Note: the PDK is modified. The flow below ran on IHP SG13G2 with a modified .lib file, in which the cells' delays, pin capacitances and power were randomly rescaled. The results are therefore not those of the original IHP SG13G2. The other PDK files (.lef, .gds, wire RC) are unchanged.

### config.mk
export PLATFORM = ihp-sg13g2
export DESIGN_NAME = apb_regfile_completer
export DESIGN_NICKNAME = d
export VERILOG_FILES = /design/src/rtl/apb_completer_pkg.sv /design/src/rtl/apb_completer_decode.sv /design/src/rtl/apb_regfile_completer.sv
export SDC_FILE = /design/constraint.sdc
export NUM_CORES = 1
export LEC_CHECK = 0
export BUFFER_PORTS_ARGS = -buffer_cell sg13g2_buf_4
export CAP_MARGIN = 20
export CELL_PAD_IN_SITES_DETAIL_PLACEMENT = 0
export CELL_PAD_IN_SITES_GLOBAL_PLACEMENT = 1
export CORE_MARGIN = 20
export CORE_UTILIZATION = 30
export DETAILED_ROUTE_END_ITERATION = 10
export LIB_FILES = /design/modified/sg13g2_stdcell_typ_1p20V_25C.lib
export PLACE_DENSITY = 0.57
export SYNTH_ARGS = -nofsm -noshare
export SYNTH_HDL_FRONTEND = slang
export SYNTH_SLANG_ARGS = --single-unit
### constraint.sdc
create_clock -name s_axi_clk -period 3.1 [get_ports s_axi_clk]
set_input_delay 0.155 -clock s_axi_clk [delete_from_list [all_inputs] [get_ports s_axi_clk]]
set_output_delay 0.155 -clock s_axi_clk [all_outputs]
set_load 0.05 [all_outputs]
### src/rtl/apb_completer_pkg.sv
// Shared types and constants for the APB register-file completer.
// Optional feature macro used by this slice: APB_COMPLETER_PROT_EN.
package apb_completer_pkg;

  typedef enum logic {
    IDLE   = 1'b0,
    ACCESS = 1'b1
  } state_e;

  // One-hot error causes, OR-ed together to form the error flag
  localparam logic [3:0] ERR_RANGE = 4'b0001;
  localparam logic [3:0] ERR_ALIGN = 4'b0010;
  localparam logic [3:0] ERR_RO    = 4'b0100;
  localparam logic [3:0] ERR_PROT  = 4'b1000;

  function automatic int idxWidth(input int numRegs);
    return $clog2(numRegs);
  endfunction

endpackage

### src/rtl/apb_completer_decode.sv
// Combinational address decode: register index and error flag for one APB access.
// Privilege check on the upper half of the bank only exists with APB_COMPLETER_PROT_EN.
module apb_completer_decode
  import apb_completer_pkg::*;
#(
  parameter logic [31:0] BASE_ADDR = 32'h0000_0000,
  parameter int          NUM_REGS  = 16,
  parameter int          IDXW      = 4
) (
  input  logic [31:0]     paddr_i,
  input  logic            pwrite_i,
  input  logic [2:0]      pprot_i,
  output logic [IDXW-1:0] index_o,
  output logic            err_o
);

  logic [31:0] off;
  logic [3:0]  cause;
  logic        inRange;
  logic        unusedProt;

  assign off        = paddr_i - BASE_ADDR;
  assign inRange    = (paddr_i >= BASE_ADDR) && (off < 32'(4 * NUM_REGS));
  assign index_o    = off[IDXW+1:2];
  assign unusedProt = ^pprot_i;

  // Index is only meaningful when the address lands inside the bank
  always_comb begin
    cause = '0;
    if (!inRange) cause = cause | ERR_RANGE;
    if (paddr_i[1:0] != 2'b00) cause = cause | ERR_ALIGN;
    if (inRange && pwrite_i && (index_o == '0)) cause = cause | ERR_RO;
`ifdef APB_COMPLETER_PROT_EN
    if (inRange && !pprot_i[0] && (index_o >= IDXW'(NUM_REGS / 2))) cause = cause | ERR_PROT;
`endif
  end

  assign err_o = |cause;

endmodule

### src/rtl/apb_regfile_completer.sv
// APB completer with a 32-bit register bank, programmable wait states and byte strobes.
// Build option: APB_COMPLETER_PROT_EN enables the privileged-upper-half check in the decoder.
module apb_regfile_completer
  import apb_completer_pkg::*;
#(
  parameter logic [31:0] BASE_ADDR   = 32'h0000_0000,
  parameter int          NUM_REGS    = 16,
  parameter int          WAIT_STATES = 0,
  parameter logic [31:0] ID_VALUE    = 32'hA9B0_0001
) (
  input  logic                    s_axi_clk,
  input  logic                    s_axi_aresetn,
  input  logic                    psel,
  input  logic                    penable,
  input  logic                    pwrite,
  input  logic [31:0]             paddr,
  input  logic [31:0]             pwdata,
  input  logic [3:0]              pstrb,
  input  logic [2:0]              pprot,
  output logic                    pready,
  output logic [31:0]             prdata,
  output logic                    pslverr,
  output logic [32*NUM_REGS-1:0]  regs_q
);

  localparam int IDXW = idxWidth(NUM_REGS);

  state_e          state_q, state_d;
  logic [3:0]      cnt_q, cnt_d;
  logic [IDXW-1:0] idx_q;
  logic            err_q;
  logic            write_q;
  logic [31:0]     regFile_q [1:NUM_REGS-1];

  logic [IDXW-1:0] decIdx;
  logic            decErr;
  logic            setupHit;
  logic            commit;
  logic [31:0]     readVal;

  apb_completer_decode #(
    .BASE_ADDR (BASE_ADDR),
    .NUM_REGS  (NUM_REGS),
    .IDXW      (IDXW)
  ) u_decode (
    .paddr_i  (paddr),
    .pwrite_i (pwrite),
    .pprot_i  (pprot),
    .index_o  (decIdx),
    .err_o    (decErr)
  );

  assign setupHit = (state_q == IDLE) && psel && !penable;

  always_ff @(posedge s_axi_clk or negedge s_axi_aresetn) begin
    if (!s_axi_aresetn) begin
      state_q <= IDLE;
      cnt_q   <= '0;
      idx_q   <= '0;
      err_q   <= 1'b0;
      write_q <= 1'b0;
    end else begin
      state_q <= state_d;
      cnt_q   <= cnt_d;
      if (setupHit) begin
        idx_q   <= decIdx;
        err_q   <= decErr;
        write_q <= pwrite;
      end
    end
  end

  // Ready depends only on state and counter so paddr/pwdata never reach pready
  always_comb begin
    state_d = state_q;
    cnt_d   = cnt_q;
    pready  = 1'b0;
    pslverr = 1'b0;
    prdata  = '0;
    commit  = 1'b0;
    case (state_q)
      IDLE: begin
        if (setupHit) begin
          state_d = ACCESS;
          cnt_d   = 4'(WAIT_STATES);
        end
      end
      ACCESS: begin
        if (cnt_q != '0) begin
          if (!psel) state_d = IDLE;
          else       cnt_d   = cnt_q - 4'd1;
        end else begin
          pready  = 1'b1;
          pslverr = err_q;
          prdata  = err_q ? 32'h0 : readVal;
          commit  = psel && write_q && !err_q;
          state_d = IDLE;
        end
      end
      default: state_d = IDLE;
    endcase
  end

  always_ff @(posedge s_axi_clk or negedge s_axi_aresetn) begin
    if (!s_axi_aresetn) begin
      for (int k = 1; k < NUM_REGS; k++) regFile_q[k] <= '0;
    end else begin
      for (int k = 1; k < NUM_REGS; k++) begin
        if (commit && (idx_q == IDXW'(k))) begin
          for (int b = 0; b < 4; b++) begin
            if (pstrb[b]) regFile_q[k][8*b +: 8] <= pwdata[8*b +: 8];
          end
        end
      end
    end
  end

  always_comb begin
    regs_q        = '0;
    regs_q[31:0]  = ID_VALUE;
    for (int k = 1; k < NUM_REGS; k++) regs_q[32*k +: 32] = regFile_q[k];
  end

  always_comb begin
    readVal = '0;
    for (int k = 0; k < NUM_REGS; k++) begin
      if (idx_q == IDXW'(k)) readVal = regs_q[32*k +: 32];
    end
  end

endmodule

### ihp-sg13g2_excerpts/config.mk
# Excerpt of ihp-sg13g2/config.mk
# A value set with ?= is a default, which the design's own settings replace.
export DONT_USE_CELLS += \
sg13g2_lgcp_1 \
sg13g2_sighold \
sg13g2_slgcp_1 \
sg13g2_dfrbp_2
export IO_PLACER_V ?= Metal2
export IO_PLACER_H ?= Metal3
export MIN_ROUTING_LAYER    ?= Metal2
export MAX_ROUTING_LAYER    ?= Metal5
### ihp-sg13g2_excerpts/tech.lef
# Excerpt of ihp-sg13g2/lef/sg13g2_tech.lef
LAYER Metal1
  TYPE ROUTING ;
  DIRECTION HORIZONTAL ;
  PITCH 0.42 ;
  WIDTH 0.16 ;
END Metal1
LAYER Metal2
  TYPE ROUTING ;
  DIRECTION VERTICAL ;
  PITCH 0.48 ;
  WIDTH 0.20 ;
END Metal2
LAYER Metal3
  TYPE ROUTING ;
  DIRECTION HORIZONTAL ;
  PITCH 0.42 ;
  WIDTH 0.20 ;
END Metal3
LAYER Metal4
  TYPE ROUTING ;
  DIRECTION VERTICAL ;
  PITCH 0.48 ;
  WIDTH 0.20 ;
END Metal4
LAYER Metal5
  TYPE ROUTING ;
  DIRECTION HORIZONTAL ;
  PITCH 0.42 ;
  WIDTH 0.20 ;
END Metal5
# Excerpt of ihp-sg13g2/lef/sg13g2_stdcell.lef
SITE CoreSite
  CLASS CORE ;
  SIZE 0.48 BY 3.78 ;
END CoreSite
### ihp-sg13g2_excerpts/setRC.tcl
# Excerpt of ihp-sg13g2/setRC.tcl
# Resistance in kohm and capacitance in pF, per um of wire. Final timing uses extracted values instead.
set_layer_rc -layer Metal2 -resistance 2.53519E-03 -capacitance 1.69121E-04
set_layer_rc -layer Metal3 -resistance 1.54329E-03 -capacitance 1.82832E-04
set_layer_rc -layer Metal4 -resistance 6.31424E-04 -capacitance 1.66454E-04
set_layer_rc -layer Metal5 -resistance 6.84051E-04 -capacitance 8.57431E-05
set_wire_rc -signal -resistance 2.07259E-03 -capacitance 1.73072E-04
set_wire_rc -clock -resistance 2.48603E-03 -capacitance 1.44812E-04
### ihp-sg13g2_excerpts/modified/cells.lib
/* modified .lib (not the original values) */
/* An excerpt, not the whole library; the values are the modified ones that the flow read. It holds,
   for a selection of cell families, the type with the most instances after synthesis. It also
   covers part of the worst setup path after synthesis. Some of that path's arcs have their delay
   table, with only the index points near the path's slews and loads. Of an arc's conditions, only
   those that set its delay on the path are kept. The other tables are samples, cut to their first
   index points. Other cells, attributes and tables are omitted. */
/* /design/modified/sg13g2_stdcell_typ_1p20V_25C.lib (modified) */
library (sg13g2_stdcell_typ_1p20V_25C) {
  delay_model : table_lookup;
  capacitive_load_unit (1,pf);
  leakage_power_unit : "1pW";
  time_unit : "1ns";
  voltage_unit : "1V";
  input_threshold_pct_fall : 50;
  input_threshold_pct_rise : 50;
  nom_voltage : 1.2;
  output_threshold_pct_fall : 50;
  output_threshold_pct_rise : 50;
  slew_lower_threshold_pct_fall : 20;
  slew_lower_threshold_pct_rise : 20;
  slew_upper_threshold_pct_fall : 80;
  slew_upper_threshold_pct_rise : 80;
  power_lut_template (POWER_7x7ds1) {
    variable_1 : input_transition_time;
    variable_2 : total_output_net_capacitance;
  }
  lu_table_template (TIMING_DELAY_7x7ds1) {
    variable_1 : input_net_transition;
    variable_2 : total_output_net_capacitance;
  }
  power_lut_template (passive_POWER_7x1ds1) {
    variable_1 : input_transition_time;
  }
  cell (sg13g2_a21oi_1) {
    area : 9.072;
    pin (Y) {
      direction : "output";
      function : "!((A1*A2)+B1)";
      timing () {
        related_pin : "B1";
        timing_sense : negative_unate;
        timing_type : combinational;
        when : "(A1 * !A2)";
        cell_rise (TIMING_DELAY_7x7ds1) {
          index_1 ("0.0966, 0.174, 0.3294");
          index_2 ("0.039, 0.0648");
          values ( \
            "0.392089, 0.585279", \
            "0.43666, 0.629795", \
            "0.525149, 0.723445" \
          );
        }
      }
    }
    pin (A1) {
      direction : "input";
      capacitance : 0.00310434;
      rise_capacitance : 0.0030755;
      fall_capacitance : 0.00313318;
    }
    pin (A2) {
      direction : "input";
      capacitance : 0.00314097;
      rise_capacitance : 0.00318869;
      fall_capacitance : 0.00309325;
    }
    pin (B1) {
      direction : "input";
      capacitance : 0.00296464;
      rise_capacitance : 0.00303726;
      fall_capacitance : 0.00289202;
    }
  }
  cell (sg13g2_a22oi_1) {
    area : 10.8486;
    cell_leakage_power : 172.193;
    pin (Y) {
      direction : "output";
      function : "!((A1*A2)+(B1*B2))";
      internal_power () {
        related_pin : "B2";
        rise_power (POWER_7x7ds1) {
          index_1 ("0.0186, 0.0966, 0.174");
          index_2 ("0.001, 0.0234");
          values ( \
            "0.00380291, 0.00416201", \
            "0.00341375, 0.00382971", \
            "0.00349076, 0.00380118" \
          );
        }
      }
    }
    pin (A1) {
      direction : "input";
      capacitance : 0.00319672;
      rise_capacitance : 0.00317299;
      fall_capacitance : 0.00322045;
    }
    pin (A2) {
      direction : "input";
      capacitance : 0.00318856;
      rise_capacitance : 0.00324147;
      fall_capacitance : 0.00313566;
    }
    pin (B1) {
      direction : "input";
      capacitance : 0.00312901;
      rise_capacitance : 0.0032703;
      fall_capacitance : 0.00298772;
    }
    pin (B2) {
      direction : "input";
      capacitance : 0.00310585;
      rise_capacitance : 0.00317115;
      fall_capacitance : 0.00304056;
    }
  }
  cell (sg13g2_and2_1) {
    area : 9.072;
    cell_leakage_power : 317.879;
    pin (X) {
      direction : "output";
      function : "(A*B)";
      timing () {
        related_pin : "A";
        timing_sense : positive_unate;
        timing_type : combinational;
        cell_rise (TIMING_DELAY_7x7ds1) {
          index_1 ("0.0186, 0.0966");
          index_2 ("0.001, 0.0234");
          values ( \
            "0.0629826, 0.128328", \
            "0.0935628, 0.159833" \
          );
        }
      }
    }
    pin (A) {
      direction : "input";
      capacitance : 0.00256799;
      rise_capacitance : 0.00256981;
      fall_capacitance : 0.00256615;
    }
    pin (B) {
      direction : "input";
      capacitance : 0.00256148;
      rise_capacitance : 0.00261539;
      fall_capacitance : 0.00250757;
    }
  }
  cell (sg13g2_buf_1) {
    area : 7.2576;
    cell_leakage_power : 244.904;
    pin (X) {
      direction : "output";
      function : "A";
      timing () {
        related_pin : "A";
        timing_sense : positive_unate;
        timing_type : combinational;
        cell_fall (TIMING_DELAY_7x7ds1) {
          index_1 ("0.0186, 0.0966");
          index_2 ("0.001, 0.0234, 0.039");
          values ( \
            "0.0600761, 0.122996, 0.162762", \
            "0.0974487, 0.162035, 0.201877" \
          );
        }
      }
    }
    pin (A) {
      direction : "input";
      capacitance : 0.00217285;
      rise_capacitance : 0.00220102;
      fall_capacitance : 0.00214469;
    }
  }
  cell (sg13g2_buf_4) {
    area : 14.5152;
    pin (X) {
      direction : "output";
      function : "A";
      timing () {
        related_pin : "A";
        timing_sense : positive_unate;
        timing_type : combinational;
        cell_fall (TIMING_DELAY_7x7ds1) {
          index_1 ("0.0186, 0.0966");
          index_2 ("0.001, 0.0936, 0.156");
          values ( \
            "0.0711868, 0.144376, 0.184747", \
            "0.113823, 0.188163, 0.228712" \
          );
        }
      }
    }
    pin (A) {
      direction : "input";
      capacitance : 0.00355406;
      rise_capacitance : 0.00370483;
      fall_capacitance : 0.00340331;
    }
  }
  cell (sg13g2_dfrbpq_1) {
    area : 48.9888;
    cell_leakage_power : 1403.92;
    pin (Q) {
      direction : "output";
      function : "IQ";
      timing () {
        related_pin : "CLK";
        timing_sense : non_unate;
        timing_type : rising_edge;
        cell_fall (TIMING_DELAY_7x7ds1) {
          index_1 ("0.0186, 0.0966, 0.174");
          index_2 ("0.001, 0.0234");
          values ( \
            "0.146571, 0.198662", \
            "0.182299, 0.23451", \
            "0.206318, 0.258502" \
          );
        }
      }
    }
    pin (CLK) {
      direction : "input";
      capacitance : 0.00351749;
      rise_capacitance : 0.00377107;
      fall_capacitance : 0.00322165;
      internal_power () {
        rise_power (passive_POWER_7x1ds1) {
          index_1 ("0.0186, 0.0966, 0.174");
          values ( \
            "0.0118201, 0.0114067, 0.011435" \
          );
        }
      }
    }
    pin (D) {
      direction : "input";
      capacitance : 0.00180292;
      rise_capacitance : 0.0017901;
      fall_capacitance : 0.00181574;
    }
    pin (RESET_B) {
      direction : "input";
      capacitance : 0.00646006;
      rise_capacitance : 0.00647267;
      fall_capacitance : 0.00644954;
    }
    ff (IQ,IQN) {
      clear : "RESET_B'";
      clocked_on : "CLK";
      next_state : "D";
    }
  }
  cell (sg13g2_inv_1) {
    area : 5.4432;
    cell_leakage_power : 124.116;
    pin (Y) {
      direction : "output";
      function : "!(A)";
      timing () {
        related_pin : "A";
        timing_sense : negative_unate;
        timing_type : combinational;
        cell_rise (TIMING_DELAY_7x7ds1) {
          index_1 ("0.0186, 0.0966");
          index_2 ("0.001, 0.0234");
          values ( \
            "0.013984, 0.0577299", \
            "0.0270867, 0.0866177" \
          );
        }
      }
    }
    pin (A) {
      direction : "input";
      capacitance : 0.00275275;
      rise_capacitance : 0.00280243;
      fall_capacitance : 0.00270308;
    }
  }
  cell (sg13g2_mux2_1) {
    area : 18.144;
    cell_leakage_power : 524.702;
    pin (X) {
      direction : "output";
      function : "(!S*A0)+(S*A1)";
      timing () {
        related_pin : "A0";
        timing_sense : positive_unate;
        timing_type : combinational;
        cell_rise (TIMING_DELAY_7x7ds1) {
          index_1 ("0.0186, 0.0966");
          index_2 ("0.001, 0.0234");
          values ( \
            "0.0660981, 0.125182", \
            "0.0958103, 0.155173" \
          );
        }
      }
      internal_power () {
        related_pin : "S";
        rise_power (POWER_7x7ds1) {
          index_1 ("0.0186, 0.0966");
          index_2 ("0.001, 0.0234");
          values ( \
            "0.0139782, 0.0145643", \
            "0.0138376, 0.014394" \
          );
        }
      }
    }
    pin (A0) {
      direction : "input";
      capacitance : 0.00347569;
      rise_capacitance : 0.00352876;
      fall_capacitance : 0.0034226;
    }
    pin (A1) {
      direction : "input";
      capacitance : 0.00360576;
      rise_capacitance : 0.00365862;
      fall_capacitance : 0.0035529;
    }
    pin (S) {
      direction : "input";
      capacitance : 0.00631289;
      rise_capacitance : 0.00637074;
      fall_capacitance : 0.00625504;
    }
  }
  cell (sg13g2_nand2_1) {
    area : 7.2576;
    pin (Y) {
      direction : "output";
      function : "!(A*B)";
      timing () {
        related_pin : "B";
        timing_sense : negative_unate;
        timing_type : combinational;
        cell_fall (TIMING_DELAY_7x7ds1) {
          index_1 ("0.174, 0.3294, 0.6408, 1.263");
          index_2 ("0.001, 0.0234, 0.039");
          values ( \
            "0.0835875, 0.221886, 0.298322", \
            "0.104336, 0.279772, 0.365774", \
            "0.131899, 0.369843, 0.475782", \
            "0.171066, 0.503016, 0.642326" \
          );
        }
      }
    }
    pin (A) {
      direction : "input";
      capacitance : 0.00334768;
      rise_capacitance : 0.00339606;
      fall_capacitance : 0.0032993;
    }
    pin (B) {
      direction : "input";
      capacitance : 0.00345462;
      rise_capacitance : 0.00359139;
      fall_capacitance : 0.00331783;
    }
  }
  cell (sg13g2_nand3_1) {
    area : 9.072;
    cell_leakage_power : 110.725;
    pin (Y) {
      direction : "output";
      function : "!(A*B*C)";
    }
    pin (A) {
      direction : "input";
      capacitance : 0.00334053;
      rise_capacitance : 0.00338226;
      fall_capacitance : 0.00329881;
    }
    pin (B) {
      direction : "input";
      capacitance : 0.00349101;
      rise_capacitance : 0.0036133;
      fall_capacitance : 0.00336872;
    }
    pin (C) {
      direction : "input";
      capacitance : 0.00345584;
      rise_capacitance : 0.00359629;
      fall_capacitance : 0.00331538;
    }
  }
  cell (sg13g2_nor2_1) {
    area : 7.2576;
    cell_leakage_power : 118.581;
    pin (Y) {
      direction : "output";
      function : "!(A+B)";
    }
    pin (A) {
      direction : "input";
      capacitance : 0.00367922;
      rise_capacitance : 0.00364474;
      fall_capacitance : 0.00371371;
    }
    pin (B) {
      direction : "input";
      capacitance : 0.00353206;
      rise_capacitance : 0.00362125;
      fall_capacitance : 0.00344286;
    }
  }
  cell (sg13g2_nor3_2) {
    area : 16.3296;
    pin (Y) {
      direction : "output";
      function : "!(A+B+C)";
      timing () {
        related_pin : "B";
        timing_sense : negative_unate;
        timing_type : combinational;
        cell_rise (TIMING_DELAY_7x7ds1) {
          index_1 ("0.0186, 0.0966");
          index_2 ("0.0468, 0.078");
          values ( \
            "0.20474, 0.30905", \
            "0.226851, 0.331573" \
          );
        }
      }
    }
    pin (A) {
      direction : "input";
      capacitance : 0.00696922;
      rise_capacitance : 0.00688963;
      fall_capacitance : 0.00704882;
    }
    pin (B) {
      direction : "input";
      capacitance : 0.00695968;
      rise_capacitance : 0.00695768;
      fall_capacitance : 0.00696166;
    }
    pin (C) {
      direction : "input";
      capacitance : 0.00674194;
      rise_capacitance : 0.00694921;
      fall_capacitance : 0.00653465;
    }
  }
  cell (sg13g2_o21ai_1) {
    area : 9.072;
    cell_leakage_power : 321.666;
    pin (Y) {
      direction : "output";
      function : "!((A1+A2)*B1)";
      timing () {
        related_pin : "A1";
        timing_sense : negative_unate;
        timing_type : combinational;
        cell_rise (TIMING_DELAY_7x7ds1) {
          index_1 ("0.0186, 0.0966, 0.174");
          index_2 ("0.001, 0.0234, 0.039");
          values ( \
            "0.0487943, 0.163248, 0.241618", \
            "0.0696043, 0.186903, 0.265481", \
            "0.0831353, 0.207148, 0.286013" \
          );
        }
      }
    }
    pin (A1) {
      direction : "input";
      capacitance : 0.0030344;
      rise_capacitance : 0.00311776;
      fall_capacitance : 0.00295103;
    }
    pin (A2) {
      direction : "input";
      capacitance : 0.00300654;
      rise_capacitance : 0.00317479;
      fall_capacitance : 0.00283829;
    }
    pin (B1) {
      direction : "input";
      capacitance : 0.00288867;
      rise_capacitance : 0.00296966;
      fall_capacitance : 0.00280768;
    }
  }
  cell (sg13g2_or2_1) {
    area : 9.072;
    pin (X) {
      direction : "output";
      function : "(A+B)";
      timing () {
        related_pin : "A";
        timing_sense : positive_unate;
        timing_type : combinational;
        cell_fall (TIMING_DELAY_7x7ds1) {
          index_1 ("0.0186, 0.0966, 0.174");
          index_2 ("0.001, 0.0234, 0.039");
          values ( \
            "0.104783, 0.177835, 0.218547", \
            "0.137959, 0.211941, 0.252688", \
            "0.161132, 0.237015, 0.278076" \
          );
        }
      }
    }
    pin (A) {
      direction : "input";
      capacitance : 0.00325875;
      rise_capacitance : 0.00324628;
      fall_capacitance : 0.00327121;
    }
    pin (B) {
      direction : "input";
      capacitance : 0.0030322;
      rise_capacitance : 0.00310063;
      fall_capacitance : 0.00296376;
    }
  }
  cell (sg13g2_or3_1) {
    area : 12.7008;
    cell_leakage_power : 195.077;
    pin (X) {
      direction : "output";
      function : "(A+B+C)";
    }
    pin (A) {
      direction : "input";
      capacitance : 0.00342438;
      rise_capacitance : 0.00343835;
      fall_capacitance : 0.00341043;
    }
    pin (B) {
      direction : "input";
      capacitance : 0.00333647;
      rise_capacitance : 0.00338498;
      fall_capacitance : 0.00328796;
    }
    pin (C) {
      direction : "input";
      capacitance : 0.00317207;
      rise_capacitance : 0.00329919;
      fall_capacitance : 0.00304495;
    }
  }
  cell (sg13g2_tiehi) {
    area : 7.2576;
    cell_leakage_power : 73.7439;
    pin (L_HI) {
      direction : "output";
      function : "1";
    }
  }
}
The following results are with the modified .lib, not the original.
Use of the excerpt's cells after synthesis
- cells by type (library cell ; number ; area of all instances (um^2)):
    mux2_1 ; 557 ; 10106.2
    dfrbpq_1 ; 491 ; 24053.5
    buf_1 ; 134 ; 972.5
    a22oi_1 ; 119 ; 1291.0
    nand3_1 ; 83 ; 753.0
    a21oi_1 ; 71 ; 644.1
    nand2_1 ; 65 ; 471.7
    nor2_1 ; 58 ; 420.9
    buf_4 ; 47 ; 682.2
    o21ai_1 ; 45 ; 408.2
    inv_1 ; 31 ; 168.7
    and2_1 ; 30 ; 272.2
    nor3_2 ; 1 ; 16.3
    or3_1 ; 1 ; 12.7
    or2_1 ; 1 ; 9.1
    tiehi ; 1 ; 7.3
    types not in the excerpt (17) ; 280 ; 3719.5
    total ; 2015 ; 44009.2

Worst setup path after synthesis, arc by arc
Ideal clock, no wire load.
- kind: reg-to-output
- clock arrival at the launching flip-flop: 0.0000 ns
- arcs (library cell ; arc ; transitions ; input transition (ns) ; load capacitance (pF) ; cell delay (ns) ; arrival at the output (ns)):
    dfrbpq_1 ; CLK->Q ; rise->fall ; 0.0000 ; 0.0034 ; 0.1436 ; 0.1436
    buf_4 ; A->X ; fall->fall ; 0.0203 ; 0.0134 ; 0.0819 ; 0.2255
    or2_1 ; A->X ; fall->fall ; 0.0290 ; 0.0034 ; 0.1171 ; 0.3426
    buf_4 ; A->X ; fall->fall ; 0.0332 ; 0.0242 ; 0.0976 ; 0.4402
    nor3_2 ; B->Y ; fall->rise ; 0.0384 ; 0.0707 ; 0.2904 ; 0.7306
    nand2_1 ; B->Y ; rise->fall ; 0.3552 ; 0.0021 ; 0.1158 ; 0.8464
    buf_1 ; A->X ; fall->fall ; 0.0743 ; 0.0093 ; 0.1106 ; 0.9570
    buf_1 ; A->X ; fall->fall ; 0.0456 ; 0.0289 ; 0.1506 ; 1.1076
    a21oi_1 ; B1->Y ; fall->rise ; 0.1099 ; 0.0500 ; 0.4821 ; 1.5898
- arrival: 1.5898 ns
- data required time: 2.9450 ns
- slack: 1.3552 ns

The following results are with the modified .lib, not the original.
==> run_results.csv <==
group,metric,value,unit
sta,slew_headroom,70.1,%
setup_path,endpoint_kind,"output pin",
floorplan,initial_utilization,30.4,%
sta,finalWorstSetupSlack,0.235,ns
setup_path,r2r_setup_slack,0.61,ns
sta,timing.setup.tns,0,ns
cts,tritoncts,"built",
cells_and_area,areaGrowthSynthToFinish,27.9,%
hold_path,hp-start,"penable",
power_and_ir_drop,powerDensity,339,mW/mm^2
synth,synth_area_per_cell,21.8,um^2
cts,tritoncts_num_sinks,491,
floorplan,coreArea,0.145,mm^2
cells_and_area,antenna_cells,0,
setup_path,cpMaxStageDelayCell,"nor2b_1",
sta,finalCriticalPeriod,2.87,ns
hold_path,holdPathStages,4,
power_and_ir_drop,netSwitchingFraction,19.5,%
cts,clock_latency,0.39,ns
sta,hold_viol_final,0,
placement,dp_hpwl,133,mm
floorplan,row_count,100,
cells_and_area,drive_gt1_share,28.0,%
setup_path,required,2.94,ns
global_route,grt_max_degree,17,
hold_path,min_path_type,"in2reg",
setup_path,worstReg2RegEnd,"regs_q[427]$_DFFE_PN0P_",
power_and_ir_drop,p_leak,8430,nW
synth,synth-seq-cells,491,
setup_path,worstPathCellList,"buf_1, nor2b_1, buf_2, nand2_1, o21ai_1, a221oi_1, a21oi_1, buf_4",
sta,clock.fmax,0.349,GHz
route,antenna_left,0,
route,viasPerCell,6.95,
global_route,overflow,0,
setup_path,critPathKind,"reg2out",
sta,clock_skew,0.0112,ns
global_route,grt_pass1_vias,19900,
placement,place_ws,0.523,ns
cts,htreeDepth,4,
power_and_ir_drop,combPwrFrac,11.6,%
setup_path,crit_arrival,2.71,ns
power_and_ir_drop,internal_power,15.4,mW
route,drt-pass1-iter-count,5,
sta,drv_fanout,1,
cts,cts-root-buf,"buf_16",
hold_path,hold_end,"state_q$_DFF_PN0_",
synth,ys_types,33,
sta,finalSetupViolCount,0,
synth,synth_cells,2015,
route,avgRoutedWirePerCell,61.9,um
cells_and_area,nets,2851,
floorplan,die_h,423,um
sta,finalCritPeriodShare,92.4,%
floorplan,die_x,423,um
floorplan,ios,622,
route,via_count,19300,
power_and_ir_drop,ir_drop,5.13,mV
route,routed_wl,172,mm
setup_path,cp-start-kind,"flip-flop",
global_route,grt_pass1_wl,224,mm
setup_path,max_stage_delay,0.39,ns
placement,portBuffers,586,
power_and_ir_drop,power.net_switching,3.72,mW
floorplan,nWellTaps,0,
synth,syn_area,0.0440,mm^2
setup_path,crit_fanout,8,
setup_path,reg2regPathDepth,6,
sta,timing.hold.ws,0.0947,ns
flow_run,maxCapViolations,0,
placement,place.gp.congestion,0.562,
cts,clk_pin_slew,0.03,ns
sta,slew_violations,0,
floorplan,die_area,0.179,mm^2
synth,ys_warn_count,1,
power_and_ir_drop,power_frac_seq,48.4,%
route,drt_first_iter_violations,1294,
power_and_ir_drop,clockPowerShare,40.1,%
run_status,outcome,"finished with violations",
setup_path,startpoint,"idx_q[2]$_DFFE_PN0P_",
cts,cts_made_buffers,79,
run_status,violations,"max-fanout violations",
setup_path,r2r_start,"idx_q[1]$_DFFE_PN0P_",
sta,worst_pin_slew,0.751,ns
route,drc,0,
cts,cts_buffer_depth,3,
global_route,grt_use_total,12.1,%
sta,rsz0062_at_grt,"no",
cells_and_area,final_core_util,38.9,%
synth,synth-seq-area-share,54.7,%
global_route,antenna_found_initial,0,
[layout make-up]
class                           instances  area (um^2)
Clock buffer                           82         3720
Sequential cell                       491        24100
Multi-Input combinational cell       1220        16600
Timing Repair Buffer                  920        11500
Tie cell                               32          232
Inverter                               31          169
Fill cell                            8686        88300
[layout by cell type (no fill, tap or decap), types with 22 or more instances in the layout]
master	Yosys	layout
buf_4	47	592
mux2_1	557	557
dfrbpq_1	491	491
buf_1	134	226
a22oi_1	119	119
nand3_1	83	83
buf_16	0	82
a21oi_1	71	71
nand2_1	65	65
nor2_1	58	58
buf_2	44	58
o21ai_1	45	45
dlygate4sd3_1	0	43
nor2_2	40	40
inv_1	31	31
and2_1	30	30
nor2b_1	28	28
nand2b_1	26	26
tielo	1	24
a221oi_1	22	22
[worst max-delay path by stage]
stage                     cells past startpoint                      end  slack (ns)
after floorplan                               8                prdata[0]        1.36
after global placement                        6  regs_q[439]$_DFFE_PN0P_        0.53
after detailed placement                      6   regs_q[52]$_DFFE_PN0P_        0.52
after CTS                                     8                prdata[9]        0.24
after global routing                          8                prdata[9]        0.08
final                                         8               prdata[11]        0.23
[cell usage after synthesis]
master      n  area share, %
nor4_1     19           0.47
or2_1       1          0.021
nor4_2      1          0.049
nand2_2     1          0.025
tiehi       1          0.016
nor2_2     40           0.99
nand4_1    11           0.27
nand2b_1   26           0.54
buf_8      46            2.5
nand3b_1    3          0.087
nor3_1     11           0.23
or3_1       1          0.029
nor2b_1    28           0.58
buf_1     134            2.2
buf_4      47            1.6
a21o_1     10           0.29
dfrbpq_1  491             55
nor2_1     58           0.96
and4_1      9           0.30
o21ai_1    45           0.93
mux4_1      5           0.43
tielo       1          0.016
a21oi_1    71            1.5
and3_1      3          0.087
a22oi_1   119            2.9
and2_1     30           0.62
nand2_1    65            1.1
a221oi_1   22           0.73
inv_1      31           0.38
nand3_1    83            1.7
nor3_2      1          0.037
buf_2      44           0.91
mux2_1    557             23
[state kept, by name, summed over array words and instances (netlist names)]
register,cells
idx_q,4
state_q,1
cnt_q,4
err_q,1
write_q,1
regs_q,480
[routing by layer]
| metal | global-route usage [%] | up-vias | routed length [um] |
|---|---|---|---|
| Metal1 | - | 9020 | - |
| Metal2 | 28.8 | 9723 | 87600 |
| Metal3 | 20.1 | 525 | 79200 |
| Metal4 | 0.411 | 16 | 5010 |
| Metal5 | 0 | - | 34 |
[critical path: cells and delay by family (launching register included)]
kind	cells	cell delay, ns
and+or+nand+nor	2	0.77
buffers and inverters	3	0.83
DFF	1	0.27
AOI/OAI and AO/OA	3	0.45
[timing repair]
action / in CTS / in global routing
gates resized for setup: 0 / 0
hold buffers: 43 / 0
hold endpoints to repair: 199 / 0
setup buffers: 0 / 0
[logic make-up after synthesis]
family / share of synthesized area [%]
AO/OA/AOI/OAI: 6.34
AND/OR/NAND/NOR: 8.06
other: 0.0330
buffers and inverters: 7.52
multiplexers: 23.4
flip-flops: 54.7
[stage by stage]
step	instances	total power [mW]	area, um^2
finish	2776	19.1	56300
global route	2776	19.5	56300
CTS	2776	19.1	56300
detailed placement	2651	11.5	51900
global placement	2651	11.5	51900
floorplan	2045	10.4	44200
[power by group through the flow]
stage / Clock [mW] / Combinational (mW) / Sequential [mW]
floorplan: 0 / 1.14 / 9.30
global placement: 0 / 2.16 / 9.32
detailed placement: 0 / 2.17 / 9.32
CTS: 7.67 / 2.22 / 9.23
global route: 7.91 / 2.35 / 9.23
finish: 7.65 / 2.21 / 9.23
(Power assumes the default switching activity.)
